<file path="config.mk">
export PLATFORM = asap7
export DESIGN_NAME = fsm_core_arbiter_flat
export DESIGN_NICKNAME = d
export VERILOG_FILES = /design/src/rtl/fsm_core_arbiter_if.sv /design/src/rtl/fsm_core_arbiter.sv /design/src/flat_wrapper.sv
export SDC_FILE = /design/constraint.sdc
export NUM_CORES = 1
export LEC_CHECK = 0
export ABC_AREA = 0
export BUFFER_PORTS_ARGS = -buffer_cell BUFx2_ASAP7_75t_R
export CAP_MARGIN = 10
export CORE_MARGIN = 1
export CORE_UTILIZATION = 25
export CORNER = TC
export DETAILED_ROUTE_END_ITERATION = 6
export MAX_ROUTING_LAYER = M5
export SYNTH_ARGS = -nofsm -noshare
export SYNTH_HDL_FRONTEND = slang
export SYNTH_SLANG_ARGS = --single-unit
</file>
<file path="constraint.sdc">
# times in ps, capacitances in fF
create_clock -name clk -period 625 [get_ports clk]
set_input_delay 31.25 -clock clk [delete_from_list [all_inputs] [get_ports clk]]
set_output_delay 31.25 -clock clk [all_outputs]
set_load 2 [all_outputs]
</file>
<file path="src/rtl/fsm_core_arbiter_if.sv">
`default_nettype none
// ============================================================================
// Module   : fsm_core_arbiter_if
// Brief    : Request / response handshake bundle for fsm_core_arbiter.
//            master = stimulus source and response consumer.
//            slave  = the arbiter.
// Revision : 1.0  initial release
// ============================================================================
interface fsm_core_arbiter_if;
    logic       req0_valid;
    logic [1:0] req0_sym;
    logic       req0_last;
    logic       req0_ready;
    logic       req1_valid;
    logic [1:0] req1_sym;
    logic       req1_last;
    logic       req1_ready;
    logic       rsp_valid;
    logic       rsp_ready;
    logic [1:0] rsp_z;
    logic       rsp_id;
    logic       rsp_last;

    modport master (
        output req0_valid, req0_sym, req0_last,
        output req1_valid, req1_sym, req1_last,
        input  req0_ready, req1_ready,
        input  rsp_valid, rsp_z, rsp_id, rsp_last,
        output rsp_ready
    );

    modport slave (
        input  req0_valid, req0_sym, req0_last,
        input  req1_valid, req1_sym, req1_last,
        output req0_ready, req1_ready,
        output rsp_valid, rsp_z, rsp_id, rsp_last,
        input  rsp_ready
    );
endinterface
`default_nettype wire

</file>
<file path="src/rtl/fsm_core_arbiter.sv">
`default_nettype none
// ============================================================================
// Module   : fsm_core_arbiter
// Brief    : Shares one 2-in/2-out state-machine core between two
//            requesters. Round-robin grant per packet, restores / saves each
//            requester's 2-bit core context around its packet, steps the core
//            one symbol per handshake and returns the core outputs through a
//            one-entry response register.
//            Optional feature macro: ARB_CTX_SAVE_EN (per-requester context
//            storage). Without it every packet starts from CTX_RESET.
// Revision : 1.0  initial release
// ============================================================================
module fsm_core_arbiter #(
    parameter logic [1:0]  CTX_RESET = 2'b00,
    parameter int unsigned MAX_LEN   = 15
) (
    input  wire logic       clk,
    input  wire logic       rst_n,
    fsm_core_arbiter_if.slave bus,
    output logic [1:0]      core_x,
    output logic            core_step,
    output logic            core_load,
    output logic [1:0]      core_ctx,
    input  wire logic [1:0] core_state,
    input  wire logic [1:0] core_z,
    output logic            busy,
    output logic            grant_id
);

    // Count value at which the current symbol is the last one of a grant.
    localparam logic [3:0] C_LAST_CNT = 4'(MAX_LEN - 1);

    typedef enum logic [1:0] {
        ST_IDLE = 2'd0,
        ST_LOAD = 2'd1,
        ST_RUN  = 2'd2,
        ST_SAVE = 2'd3
    } state_t;

    state_t     state_q, state_d;
    logic       grant_q, grant_d;
    logic       rr_q, rr_d;          // requester preferred on a tie
    logic [3:0] cnt_q, cnt_d;        // symbols accepted in this grant
    logic       rsp_valid_q, rsp_valid_d;
    logic [1:0] rsp_z_q, rsp_z_d;
    logic       rsp_id_q, rsp_id_d;
    logic       rsp_last_q, rsp_last_d;

    logic       w_slot_free;
    logic       w_run;
    logic       w_g_valid;
    logic [1:0] w_g_sym;
    logic       w_g_last;
    logic       w_hs;
    logic       w_last;
    logic [1:0] w_load_ctx;

`ifdef ARB_CTX_SAVE_EN
    logic [1:0] ctx_q [2];
    logic [1:0] ctx_d [2];
    assign w_load_ctx = ctx_q[grant_q];
`else
    // The core state is only needed when contexts are saved.
    logic w_unused_core_state;
    assign w_unused_core_state = ^core_state;
    assign w_load_ctx          = CTX_RESET;
`endif

    // Handshake decode for the granted requester and core strobes.
    always_comb begin
        w_slot_free = !rsp_valid_q || bus.rsp_ready;
        w_run       = (state_q == ST_RUN);
        w_g_valid   = grant_q ? bus.req1_valid : bus.req0_valid;
        w_g_sym     = grant_q ? bus.req1_sym   : bus.req0_sym;
        w_g_last    = grant_q ? bus.req1_last  : bus.req0_last;
        w_hs        = w_run && w_slot_free && w_g_valid;
        // A grant ends on the packet's own last symbol or on the length cap.
        w_last      = w_g_last || (cnt_q == C_LAST_CNT);
    end

    assign bus.req0_ready = w_run && w_slot_free && !grant_q;
    assign bus.req1_ready = w_run && w_slot_free &&  grant_q;
    assign core_step      = w_hs;
    assign core_x         = w_hs ? w_g_sym : 2'b00;
    assign core_load      = (state_q == ST_LOAD);
    assign core_ctx       = core_load ? w_load_ctx : 2'b00;
    assign busy           = (state_q != ST_IDLE);
    assign grant_id       = grant_q;
    assign bus.rsp_valid  = rsp_valid_q;
    assign bus.rsp_z      = rsp_z_q;
    assign bus.rsp_id     = rsp_id_q;
    assign bus.rsp_last   = rsp_last_q;

    // Next-state logic for the grant FSM, length counter and response slot.
    always_comb begin
        state_d     = state_q;
        grant_d     = grant_q;
        rr_d        = rr_q;
        cnt_d       = cnt_q;
        rsp_valid_d = rsp_valid_q;
        rsp_z_d     = rsp_z_q;
        rsp_id_d    = rsp_id_q;
        rsp_last_d  = rsp_last_q;
`ifdef ARB_CTX_SAVE_EN
        ctx_d       = ctx_q;
`endif
        case (state_q)
            ST_IDLE: begin
                if (bus.req0_valid || bus.req1_valid) begin
                    // On a tie the requester not served last wins.
                    grant_d = (bus.req0_valid && bus.req1_valid) ? rr_q : bus.req1_valid;
                    cnt_d   = 4'd0;
                    state_d = ST_LOAD;
                end
            end
            ST_LOAD: begin
                state_d = ST_RUN;
            end
            ST_RUN: begin
                if (w_hs) begin
                    cnt_d = cnt_q + 4'd1;
                    if (w_last) begin
                        state_d = ST_SAVE;
                    end
                end
            end
            ST_SAVE: begin
`ifdef ARB_CTX_SAVE_EN
                // The core has already applied the final step here.
                ctx_d[grant_q] = core_state;
`endif
                rr_d    = ~grant_q;
                state_d = ST_IDLE;
            end
            default: begin
                state_d = ST_IDLE;
            end
        endcase

        // Refill wins over drain so a back-to-back stream never bubbles.
        if (w_hs) begin
            rsp_valid_d = 1'b1;
            rsp_z_d     = core_z;
            rsp_id_d    = grant_q;
            rsp_last_d  = w_last;
        end else if (bus.rsp_ready) begin
            rsp_valid_d = 1'b0;
        end
    end

    // State registers; reset aborts any packet without saving its context.
    always_ff @(posedge clk or negedge rst_n) begin
        if (!rst_n) begin
            state_q     <= ST_IDLE;
            grant_q     <= 1'b0;
            rr_q        <= 1'b0;
            cnt_q       <= 4'd0;
            rsp_valid_q <= 1'b0;
            rsp_z_q     <= 2'b00;
            rsp_id_q    <= 1'b0;
            rsp_last_q  <= 1'b0;
`ifdef ARB_CTX_SAVE_EN
            ctx_q[0]    <= CTX_RESET;
            ctx_q[1]    <= CTX_RESET;
`endif
        end else begin
            state_q     <= state_d;
            grant_q     <= grant_d;
            rr_q        <= rr_d;
            cnt_q       <= cnt_d;
            rsp_valid_q <= rsp_valid_d;
            rsp_z_q     <= rsp_z_d;
            rsp_id_q    <= rsp_id_d;
            rsp_last_q  <= rsp_last_d;
`ifdef ARB_CTX_SAVE_EN
            ctx_q       <= ctx_d;
`endif
        end
    end

endmodule
`default_nettype wire

</file>
<file path="src/flat_wrapper.sv">
// flat-port wrapper written by rule: the top's interface ports become plain ports
module fsm_core_arbiter_flat 
#(
    parameter logic [1:0]  CTX_RESET = 2'b00,
    parameter int unsigned MAX_LEN   = 15
)
  (clk, rst_n, core_x, core_step, core_load, core_ctx, core_state, core_z, busy, grant_id, bus_req0_valid, bus_req0_sym, bus_req0_last, bus_req1_valid, bus_req1_sym, bus_req1_last, bus_req0_ready, bus_req1_ready, bus_rsp_valid, bus_rsp_z, bus_rsp_id, bus_rsp_last, bus_rsp_ready);
  fsm_core_arbiter_if bus_i ();
  input  wire logic clk;
  input  wire logic rst_n;
  output logic [1:0] core_x;
  output logic core_step;
  output logic core_load;
  output logic [1:0] core_ctx;
  input  wire logic [1:0] core_state;
  input  wire logic [1:0] core_z;
  output logic busy;
  output logic grant_id;
  input wire logic [$bits(bus_i.req0_valid)-1:0] bus_req0_valid;
  input wire logic [$bits(bus_i.req0_sym)-1:0] bus_req0_sym;
  input wire logic [$bits(bus_i.req0_last)-1:0] bus_req0_last;
  input wire logic [$bits(bus_i.req1_valid)-1:0] bus_req1_valid;
  input wire logic [$bits(bus_i.req1_sym)-1:0] bus_req1_sym;
  input wire logic [$bits(bus_i.req1_last)-1:0] bus_req1_last;
  output wire logic [$bits(bus_i.req0_ready)-1:0] bus_req0_ready;
  output wire logic [$bits(bus_i.req1_ready)-1:0] bus_req1_ready;
  output wire logic [$bits(bus_i.rsp_valid)-1:0] bus_rsp_valid;
  output wire logic [$bits(bus_i.rsp_z)-1:0] bus_rsp_z;
  output wire logic [$bits(bus_i.rsp_id)-1:0] bus_rsp_id;
  output wire logic [$bits(bus_i.rsp_last)-1:0] bus_rsp_last;
  input wire logic [$bits(bus_i.rsp_ready)-1:0] bus_rsp_ready;
  assign bus_i.req0_valid = bus_req0_valid;
  assign bus_i.req0_sym = bus_req0_sym;
  assign bus_i.req0_last = bus_req0_last;
  assign bus_i.req1_valid = bus_req1_valid;
  assign bus_i.req1_sym = bus_req1_sym;
  assign bus_i.req1_last = bus_req1_last;
  assign bus_req0_ready = bus_i.req0_ready;
  assign bus_req1_ready = bus_i.req1_ready;
  assign bus_rsp_valid = bus_i.rsp_valid;
  assign bus_rsp_z = bus_i.rsp_z;
  assign bus_rsp_id = bus_i.rsp_id;
  assign bus_rsp_last = bus_i.rsp_last;
  assign bus_i.rsp_ready = bus_rsp_ready;
  fsm_core_arbiter #(.CTX_RESET(CTX_RESET), .MAX_LEN(MAX_LEN)) u_core (.clk(clk), .rst_n(rst_n), .bus(bus_i), .core_x(core_x), .core_step(core_step), .core_load(core_load), .core_ctx(core_ctx), .core_state(core_state), .core_z(core_z), .busy(busy), .grant_id(grant_id));
endmodule
</file>
# == Yosys cells after proc, flatten, opt, wreduce, memory -nomap -nowiden ==
# Index checks and enable logic that the tools add are counted.
# classes
add_sub_neg,1
n_mul,0
n_div,0
n_lt_le_gt_ge,0
n_eq_ne,7
shifts,0
n_mux,14
bitwise_logic,1
reduce_logical,17
# ops
operator,n
two-way mux 2 bit,5
two-way mux 4 bit,2
one-hot mux 2 bit (4 select lines),1
one-hot mux 4 bit (2 select lines),1
AND reduction 3 bit,2
nonzero test 2 bit,3
logical AND 1 bit,5
two-way mux 1 bit,5
"adder 4 x 1 -> 4 bit, second input constant",1
"equality test 2 bit, second input constant",2
"equality test 4 bit, second input constant",1
"inequality test 2 bit, second input constant",2
logical OR 1 bit,3
"equality test 2 x 1 -> 1 bit, second input constant",1
zero test 1 bit,2
zero test 2 bit,1
"inequality test 2 x 1 -> 1 bit, second input constant",1
AND reduction 2 bit,1
inverter 1 bit,1
# totals
register_bits,13
latchBits,0
ramBits,0
rom_bits,0
in_bits,15
elab_cells,48
memories,0

# == Depth between registers and ports, before layout ==
# Gate-level depths: netlist of the first run.
# depth
ltp_word,6
depth_mapped,6

# == Worst setup path before layout of the first run ==
# OpenSTA, ideal clock, no wires.
# synth_timing
kind,reg-to-reg
from,register u_core.grant_q (netlist: u_core.grant_id)
to,register u_core.cnt_q[1]
setup_time_ps,20.5
arrival_ps,208.6
t_required_ps,604.5
path_slack_ps,395.9
path_stages_with_launch,6
n_path_buf,1
period_less_slack_ps,229.1
path_cell_list,DFFASRHQNx1 -> AND2x2 -> AO21x2 -> BUFx6f -> AOI21x1 -> AO221x2
# synth_between
elab_chain_len,4
# synth_rtl
item,line,source
from (decl),fsm_core_arbiter.sv:41,"logic grant_q, grant_d;"
from (signal assigned),fsm_core_arbiter.sv:168,grant_q <= grant_d;
two-way mux 1 bit,fsm_core_arbiter.sv:73,w_g_valid = grant_q ? bus.req1_valid : bus.req0_valid;
logical AND 1 bit,fsm_core_arbiter.sv:76,w_hs = w_run && w_slot_free && w_g_valid;
inequality test 2 bit (no source line),n/a,
AND reduction 3 bit (no source line),n/a,
to (signal assigned),fsm_core_arbiter.sv:170,cnt_q <= cnt_d;
to (decl),fsm_core_arbiter.sv:43,"logic [3:0] cnt_q, cnt_d;"
# No other way between the ends.
# A chain may end at the register's enable or synchronous reset.

# == Worst setup path in the final report of the first run ==
# layout_timing
from,register u_core.state_q[0]
to,output core_step
# layout_between
elab_chain_len,3
# layout_rtl
item,line,source
from (decl),fsm_core_arbiter.sv:40,"state_t state_q, state_d;"
from (signal assigned),fsm_core_arbiter.sv:167,state_q <= state_d;
equality test 2 bit,fsm_core_arbiter.sv:72,w_run = (state_q == ST_RUN);
logical AND 1 bit (2 in series),fsm_core_arbiter.sv:76,
to (decl),flat_wrapper.sv:12,output logic core_step;
# No other way between the ends.

==> out/qor.csv, run 1 <==
metric,value,unit
ys_seq_area_share,42.30,%
crit_family,flip-flops,
yosysTopAreaCell,DFFASRHQNx1,
layout-drive-gt1-share,40.48,%
r2r_setup_slack,374,ps
worstReg2RegStart,u_core.state_q[0]$_DFFE_PN0P_,
vias,908,
drt-m2-wl,105,um
diodes,0,
start_util,26.63,%
fin_nets,142,
drtIter0Drc,8,
routed-wl-m4,23,um
cts.root.buffer_cell,BUFx2,
critPathMaxStageDelay,84,ps
wl_per_cell,1.408,um
drtAntennaViolNets,0,
crit_chain,OA211x2 > NAND2x2 > INVx4 > BUFx2,
hold_class,in -> async,
max-vdd-ir-drop,1395,uV
synth-seq-cells,13,
crit_slowest_cell,DFFASRHQNx1,
die_x,8.826,um
cp-end-kind,output port,
syn_avg_cell_area,0.1324,um2
hold_viol,0,
synth_area,11.65,um2
via_per_inst,5.218,
route.detailed.drc,0,
setup_tns,0,ps
fin_worst_skew,2.581,ps
rsz0062_at_grt,false,
cap_violations,0,
globalRouteOverflowTotal,0,
core_area,43.74,um2
min_period,308.9,ps
numCtsBuffers,3,
path_class,reg -> out,
use_m2,9.430,%
crit_required,594,ps
timing.critical_path.buf_inv,2,
routabilityCongestion,0.5301,
cp.arrival,278,ps
numPortBuffers,25,
powerDensity,9686,nW/um2
netlist_instances,88,
setup_viol,0,
routed_wl,245,um
syn_to_final_growth,30.67,%
grt_first_pass_wirelength,406,um
startpoint_type,register,
cts_tree,built,
slew_viol_final,0,
clk_latency,42,ps
timing.hold.ws,3.138,ps
tightest_slew,72.48,ps
synthTopCellsByArea,"DFFASRHQNx1, AO21x1, AND2x2",
dp.cells,169,
dr_wl_m3,105,um
status,completed,
yosys.area.top_type_share,42.30,%
fin_crit_sh,49.43,%
pin_count,30,
dpl.hpwl,189.5,um
grt_max_degree,16,
path_max_fanout,15,
stdcell_count,174,
fin_util,34.80,%
r2r-end,u_core.cnt_q[1]$_DFFE_PN0P_,
dieArea,77.90,um2
top_usage_layer,M2,
grt_pass1_vias,887,
p_leak,0.009842,uW
grt_use_m4,1.863,%
num_rows,24,
htree_levels,1,
clk_pin_slew_worst_paths,25,ps
ff2ff_path_depth,4,
fp.dieH,8.826,um
cts_max_path_buffers,2,
total_power,147.4,uW
max_slew_margin,77.35,%
grtUsagem3,7.336,%
grt_use_total,5.327,%
yosysWarnings,1,
cts.sinks,13,
cts_setup_buffers,0,
synth_cell_types,27,
first_pass_iters,2,
timing.fmax,3.237,GHz
==> worst max path at each step <==
| stage | from | end | slack, ps | cells after the start |
|---|---|---|---|---|
| 5_1_grt | u_core.state_q[0]$_DFFE_PN0P_ | core_step | 305 | 4 |
| 2_1_floorplan | u_core.grant_id$_DFFE_PN0P_ | u_core.cnt_q[1]$_DFFE_PN0P_ | 396 | 5 |
| 3_5_place_dp | u_core.state_q[0]$_DFFE_PN0P_ | core_step | 368 | 4 |
| 6_report | u_core.state_q[0]$_DFFE_PN0P_ | core_step | 316 | 4 |
| 4_1_cts | u_core.state_q[0]$_DFFE_PN0P_ | core_step | 315 | 4 |
| 3_3_place_gp | u_core.state_q[0]$_DFFE_PN0P_ | core_step | 368 | 4 |
==> cell usage in the layout, fill, tap and decap left out, types with 3 or more instances in the layout <==
master / instances
TIEHIx1: 13
OR3x1: 3
NAND2x1: 3
OA21x2: 3
AO21x1: 10
AND3x1: 6
INVx1: 12
AOI21x1: 3
AND2x2: 9
DFFASRHQNx1: 13
BUFx2: 30
==> power breakdown <==
part / leakage, uW / internal, uW / total, uW / switching (uW)
clock network: 0.000273 / 6.50 / 14.8 / 8.32
registers: 0.00213 / 38.5 / 51.8 / 13.4
logic: 0.00743 / 38.2 / 80.8 / 42.6
total: 0.00984 / 83.1 / 147 / 64.3
==> flip-flops by register name (all words and copies together) (netlist names) <==
| signal | flops |
|---|---|
| u_core.grant_id | 1 |
| u_core.bus.rsp_last | 1 |
| u_core.bus.rsp_valid | 1 |
| u_core.cnt_q | 4 |
| u_core.bus.rsp_z | 2 |
| u_core.bus.rsp_id | 1 |
| u_core.state_q | 2 |
| u_core.rr_q | 1 |
==> final cells by class <==
class,instances,area (um2)
repair buffers,26,1.895
multi-input cells,53,5.293
flip-flops and latches,13,4.928
inverters,15,0.7582
tie cells,15,0.6561
clock buffers,4,0.2916
fillers,235,28.52
well taps,48,1.400
==> Yosys cell counts <==
| master | number |
|---|---|
| INVx3 | 2 |
| AND2x2 | 9 |
| AND5x1 | 1 |
| INVx1 | 12 |
| OA211x2 | 1 |
| AND3x1 | 6 |
| OAI21x1 | 2 |
| AO21x1 | 10 |
| NAND2x2 | 1 |
| AOI211x1 | 1 |
| AOI21x1 | 3 |
| BUFx6f | 3 |
| NOR3x1 | 1 |
| DFFASRHQNx1 | 13 |
| OA21x2 | 3 |
| NAND2x1 | 3 |
| OR3x1 | 3 |
| AO221x2 | 1 |
| TIEHIx1 | 1 |
| AND4x1 | 1 |
| BUFx2 | 2 |
| INVx4 | 1 |
| AO21x2 | 1 |
| TIELOx1 | 1 |
| OR4x1 | 2 |
| AO32x1 | 2 |
| OR2x2 | 2 |
==> per-stage QoR <==
step,worst slack [ps],instance area (um2)
4_1_cts,315.4,15.22
2_1_floorplan,395.9,12.22
6_report,316.1,15.22
3_3_place_gp,368.4,14.86
3_5_place_dp,367.5,14.86
5_1_grt,305.5,15.22
==> what timing repair did <==
action	4_1_cts	5_1_grt
hold buffers	1	0
gates resized for setup	0	0
hold endpoints to repair	13	0
endpoints found under the setup margin	0	0
==> logic make-up after synthesis <==
| kind of cell | after synthesis | synth area share [%] |
|---|---|---|
| buffers and inverters | 20 | 11.51 |
| DFF | 13 | 42.30 |
| other | 2 | 0.7509 |
| and+or+nand+nor | 29 | 23.53 |
| AOI/OAI and AO/OA | 24 | 21.90 |
==> worst reg2reg max path, stage delays in order, from the launching register on <==
cell and delay, ps:
DFFASRHQNx1 84, OA211x2 81, NAND2x2 35, INVx4 12
AO221x2 34
==> layer usage <==
metal | vias up | part of all wire (%)
M1 | 353 | -
M2 | 480 | 43
M3 | 63 | 43
M4 | 12 | 9.4
M5 | 0 | 4.5
M6 | 0 | 0
M7 | - | 0
No activity file was read; power rests on OpenSTA's default activity.
==> run 2, diff against run 1 <==
- clock period: 625 -> 305 ps (I/O delays scaled with it)
==> run 2 against run 1 <==
Net effect:
- global-route usage rose by 0.061 points
- flip-flop and latch count did not move
- via count rose by 6.5%
- total power rose by 110%
- cell count rose by 2.9%
- non-clock buffer count rose by 5
- cell area rose by 2.5%
- sequential power rose by 100%
- register-to-register slack got worse by 320 ps
- first-iteration DRC count rose to 4.3 times the previous value
- utilization rose by 0.87 points
- critical endpoint unchanged
- highest routed layer unchanged
==> out/qor.csv, run 2 (synthesized netlist as in run 1, its figures left out) <==
metric,value,unit
path_max_fanout,15,
fp.dieH,8.826,um
max-vdd-ir-drop,3037,uV
vias,967,
globalRouteOverflowTotal,0,
rsz0062_at_grt,false,
dpl.hpwl,202,um
drtAntennaViolNets,0,
powerDensity,19550,nW/um2
final_cell_mix,"BUFx2, DFFASRHQNx1, TIEHIx1",
hold_viol,0,
cts.sinks,13,
setup_tns,0,ps
hp-start,core_z[1],
die_x,8.826,um
layout_setup_ws,21.08,ps
cp-end-kind,output port,
cts_max_path_buffers,2,
dieArea,77.90,um2
cap_violations,0,
grt_first_pass_wirelength,417,um
clk_pin_slew_worst_paths,25,ps
setup_viol,0,
status,completed,
clk_latency,41,ps
p_leak,0.01023,uW
whs_endpoint,u_core.bus.rsp_z[1]$_DFFE_PN0P_,
crit_required,290,ps
layout-drive-gt1-share,42.75,%
first_pass_iters,2,
tightest_slew,69.99,ps
core_area,43.74,um2
cp.arrival,269,ps
startpoint_type,register,
via_per_inst,5.402,
grt_use_total,5.388,%
pin_count,30,
diodes,0,
start_util,26.63,%
grt_max_degree,16,
r2r_setup_slack,57,ps
ctsResizeCount,0,
max_slew_margin,78.13,%
syn_to_final_growth,33.92,%
dp.cells,170,
fin_crit_sh,93.09,%
regMostFlops,u_core.cnt_q,
r2r-end,u_core.cnt_q[2]$_DFFE_PN0P_,
num_rows,24,
wl_per_cell,1.397,um
min_period,283.9,ps
drtIter0Drc,34,
final_common_cell,BUFx2,
numCtsBuffers,3,
routed-wl-m4,19,um
worstReg2RegStart,u_core.grant_id$_DFFE_PN0P_,
timing.fmax,3.522,GHz
fin_worst_skew,3.165,ps
fin_nets,147,
fin_util,35.67,%
largest_register_ffs,4,
drt-m2-wl,102,um
htree_levels,1,
hold_class,in -> reg,
routabilityCongestion,0.5399,
path_class,reg -> out,
ff2ff_path_depth,4,
slew_viol_final,0,
route.detailed.drc,0,
dr_wl_m3,118,um
numPortBuffers,25,
cts.root.buffer_cell,BUFx2,
timing.hold.ws,2.498,ps
stdcell_count,179,
routed.top_layer,M5,
cts_setup_buffers,0,
hold_path_depth,3,
grt_pass1_vias,916,
routed_wl,250,um
dpl_worst_slack,59.00,ps
cts_tree,built,
## run 2: cell types whose count changed in the layout (fill, tap and decap cells not counted), sizes merged
| cell | before | now |
|---|---|---|
| BUF | 30 | 35 |
## run 2: layer usage
layer  up-vias  track usage [%]
M7           -                -
M6           0                -
M5           0            1.392
M4          14            1.384
M3          57            7.828
M2         533            9.574
M1         363                -
## run 2: through the flow
stage,cell area [um2],power (uW)
CTS,15.60,307.7
floorplan,12.22,246.9
finish,15.60,304.9
detailed placement,14.94,277.6
global route,15.60,319.3
global placement,14.94,274.5
## run 2: worst max-delay path, cell delays in order (launching register included)
cell and delay [ps]:
DFFASRHQNx1 83, INVx3 13, OA211x2 61, NAND2x2 32
INVx4 12, BUFx2 23
## run 2: worst max-delay path by stage
stage                                   from                           to  slack (ps)  depth (start not counted)
3_5_place_dp     u_core.grant_id$_DFFE_PN0P_  u_core.cnt_q[2]$_DFFE_PN0P_          59                          4
5_1_grt        u_core.state_q[1]$_DFFE_PN0P_                    core_step           7                          5
6_report       u_core.state_q[1]$_DFFE_PN0P_                    core_step          21                          5
2_1_floorplan    u_core.grant_id$_DFFE_PN0P_  u_core.cnt_q[1]$_DFFE_PN0P_          76                          5
3_3_place_gp     u_core.grant_id$_DFFE_PN0P_  u_core.cnt_q[2]$_DFFE_PN0P_          63                          4
4_1_cts        u_core.state_q[1]$_DFFE_PN0P_                    core_step          19                          5
## run 2: final cells by class
| type | instances | area, um2 |
|---|---|---|
| Timing Repair Buffer | 31 | 2.274 |
| Clock buffer | 4 | 0.2916 |
| Tap cell | 48 | 1.400 |
| Multi-Input combinational cell | 53 | 5.293 |
| Sequential cell | 13 | 4.928 |
| Fill cell | 236 | 28.14 |
| Tie cell | 15 | 0.6561 |
| Inverter | 15 | 0.7582 |
## run 2: what timing repair did
action / CTS / global route
hold endpoints to repair: 16 / 0
hold buffers: 5 / 0
setup endpoints to repair: 0 / 0
## run 2: where the power goes
part           internal (uW)  switching (uW)  total, uW
logic                   81.0            90.8        172
clock network           13.3            16.2       29.5
registers               78.8            24.7        104
total                    173             132        305
==> run 3, diff against run 2 <==
- CELL_PAD_IN_SITES_DETAIL_PLACEMENT: not set -> 1
- CELL_PAD_IN_SITES_GLOBAL_PLACEMENT: not set -> 1
- PLACE_DENSITY_LB_ADDON: not set -> 0.1
==> run 3 against run 2 <==
Net effect:
- cell area rose by 0.47%
- global-route usage increased by 0.68 points
- non-clock buffer count grew 1
- critical endpoint unchanged
- highest routed layer unchanged
==> out/qor.csv, run 3 (synthesized netlist as in run 1, its figures left out) <==
metric,value,unit
ctsResizeCount,0,
timing.critical_path.buf_inv,3,
cts.sinks,13,
cap_violations,0,
wl_per_cell,1.506,um
vias,929,
dieArea,77.90,um2
diodes,0,
max_slew_margin,77.49,%
grt_use_total,6.065,%
cp.arrival,272,ps
crit_chain,INVx3 > OA211x2 > NAND2x2 > INVx4 > BUFx2,
seq_power_share,33.7,%
die_x,8.826,um
cts_setup_buffers,0,
fin_worst_skew,2.788,ps
layout_setup_ws,17.62,ps
routed-wl-m4,13,um
core_area,43.74,um2
dpl.hpwl,206.3,um
first_pass_iters,2,
grt_pass1_vias,967,
globalRouteOverflowTotal,0,
path_class,reg -> out,
timing.fmax,3.480,GHz
via_per_inst,5.161,
routed_wl,271,um
crit_family,flip-flops,
routabilityCongestion,0.5206,
switchingPower,133.7,uW
tightest_slew,72.04,ps
drt-m2-wl,123,um
max-vdd-ir-drop,1969,uV
combPwrFrac,56.2,%
r2r_setup_slack,60,ps
hold_viol,0,
powerDensity,19590,nW/um2
startpoint_type,register,
fin_crit_sh,94.22,%
clockPowerShare,10.1,%
layout-drive-gt1-share,43.18,%
regMostFlops,u_core.cnt_q,
fp.dieH,8.826,um
grt_max_degree,16,
htree_levels,1,
p_leak,0.01030,uW
min_period,287.4,ps
critPathMaxStageDelay,84,ps
final_cell_mix,"BUFx2, DFFASRHQNx1, TIEHIx1",
cp-end-kind,output port,
clk_latency,42,ps
grt_first_pass_wirelength,456,um
rsz0062_at_grt,false,
numPortBuffers,25,
fin_nets,148,
cts_tree,built,
crit_slowest_cell,DFFASRHQNx1,
dpl_worst_slack,61.28,ps
route.detailed.drc,0,
p_sw_share,43.55,%
largest_register_ffs,4,
setup_viol,0,
dr_wl_m3,119,um
final_common_cell,BUFx2,
path_max_fanout,15,
syn_to_final_growth,34.55,%
drtIter0Drc,7,
slew_viol_final,0,
hold_class,in -> async,
num_rows,24,
cts_max_path_buffers,2,
numCtsBuffers,3,
crit_required,290,ps
drtAntennaViolNets,0,
clk_pin_slew_worst_paths,26,ps
start_util,26.63,%
pin_count,30,
setup_tns,0,ps
p_int,173.3,uW
cts.root.buffer_cell,BUFx2,
status,completed,
==> run 3: final timing paths <==
check,start,end,cells past startpoint
worst max-delay path,u_core.state_q[1]$_DFFE_PN0P_,core_step,5
worst min-delay path,rst_n,u_core.rr_q$_DFFE_PN0P_,3
worst max register to register,u_core.grant_id$_DFFE_PN0P_,u_core.cnt_q[2]$_DFFE_PN0P_,4
worst min register to register,u_core.bus.rsp_z[1]$_DFFE_PN0P_,u_core.bus.rsp_z[1]$_DFFE_PN0P_,2
max in group asynchronous,rst_n,u_core.cnt_q[1]$_DFFE_PN0P_,3
min in group clk,bus_req0_valid,u_core.grant_id$_DFFE_PN0P_,3
==> run 3: metal layers <==
metal  global-route usage [%]  vias up  part of all wire, %
M1                          -      365                    -
M2                      10.16      508                   45
M3                      9.057       39                   44
M4                      1.490       17                  4.8
M5                      2.004        0                  5.2
M6                          -        0                    0
M7                          -        -                    0
==> run 3: timing repair <==
item / in CTS / in global routing
hold buffers: 6 / 0
setup endpoints to repair: 0 / 0
endpoints found under the hold margin: 17 / 0
==> run 3: layout make-up <==
| class | instances | area (um2) |
|---|---|---|
| Sequential cell | 13 | 4.928 |
| Inverter | 15 | 0.7582 |
| Tap cell | 48 | 1.400 |
| Fill cell | 273 | 28.07 |
| Multi-Input combinational cell | 53 | 5.293 |
| Clock buffer | 4 | 0.2916 |
| Tie cell | 15 | 0.6561 |
| Timing Repair Buffer | 32 | 2.347 |
==> run 3: through the flow <==
stage	instance area, um2	total power, uW	util [%]	hold WS (ps)	cells
after floorplan	12.22	246.9	-	-5.913	101
after global placement	14.94	277.2	34.17	24.20	170
after detailed placement	14.94	279.1	34.17	24.41	170
after CTS	15.67	311.3	35.83	2.051	180
after global routing	15.67	322.0	35.83	1.500	180
final	15.67	307.1	35.83	1.819	180
==> run 3: worst min-delay path: cells and delay by family <==
| kind | cells | cell delay [ps] |
|---|---|---|
| buffers and inverters | 3 | 64 |
==> run 3: power by group through the flow <==
stage | clock network, uW | registers [uW] | logic [uW]
2_1_floorplan | 0 | 104 | 143
3_3_place_gp | 0 | 105 | 172
3_5_place_dp | 0 | 105 | 174
4_1_cts | 32.2 | 104 | 175
5_1_grt | 33.6 | 106 | 183
6_report | 31.1 | 103 | 173
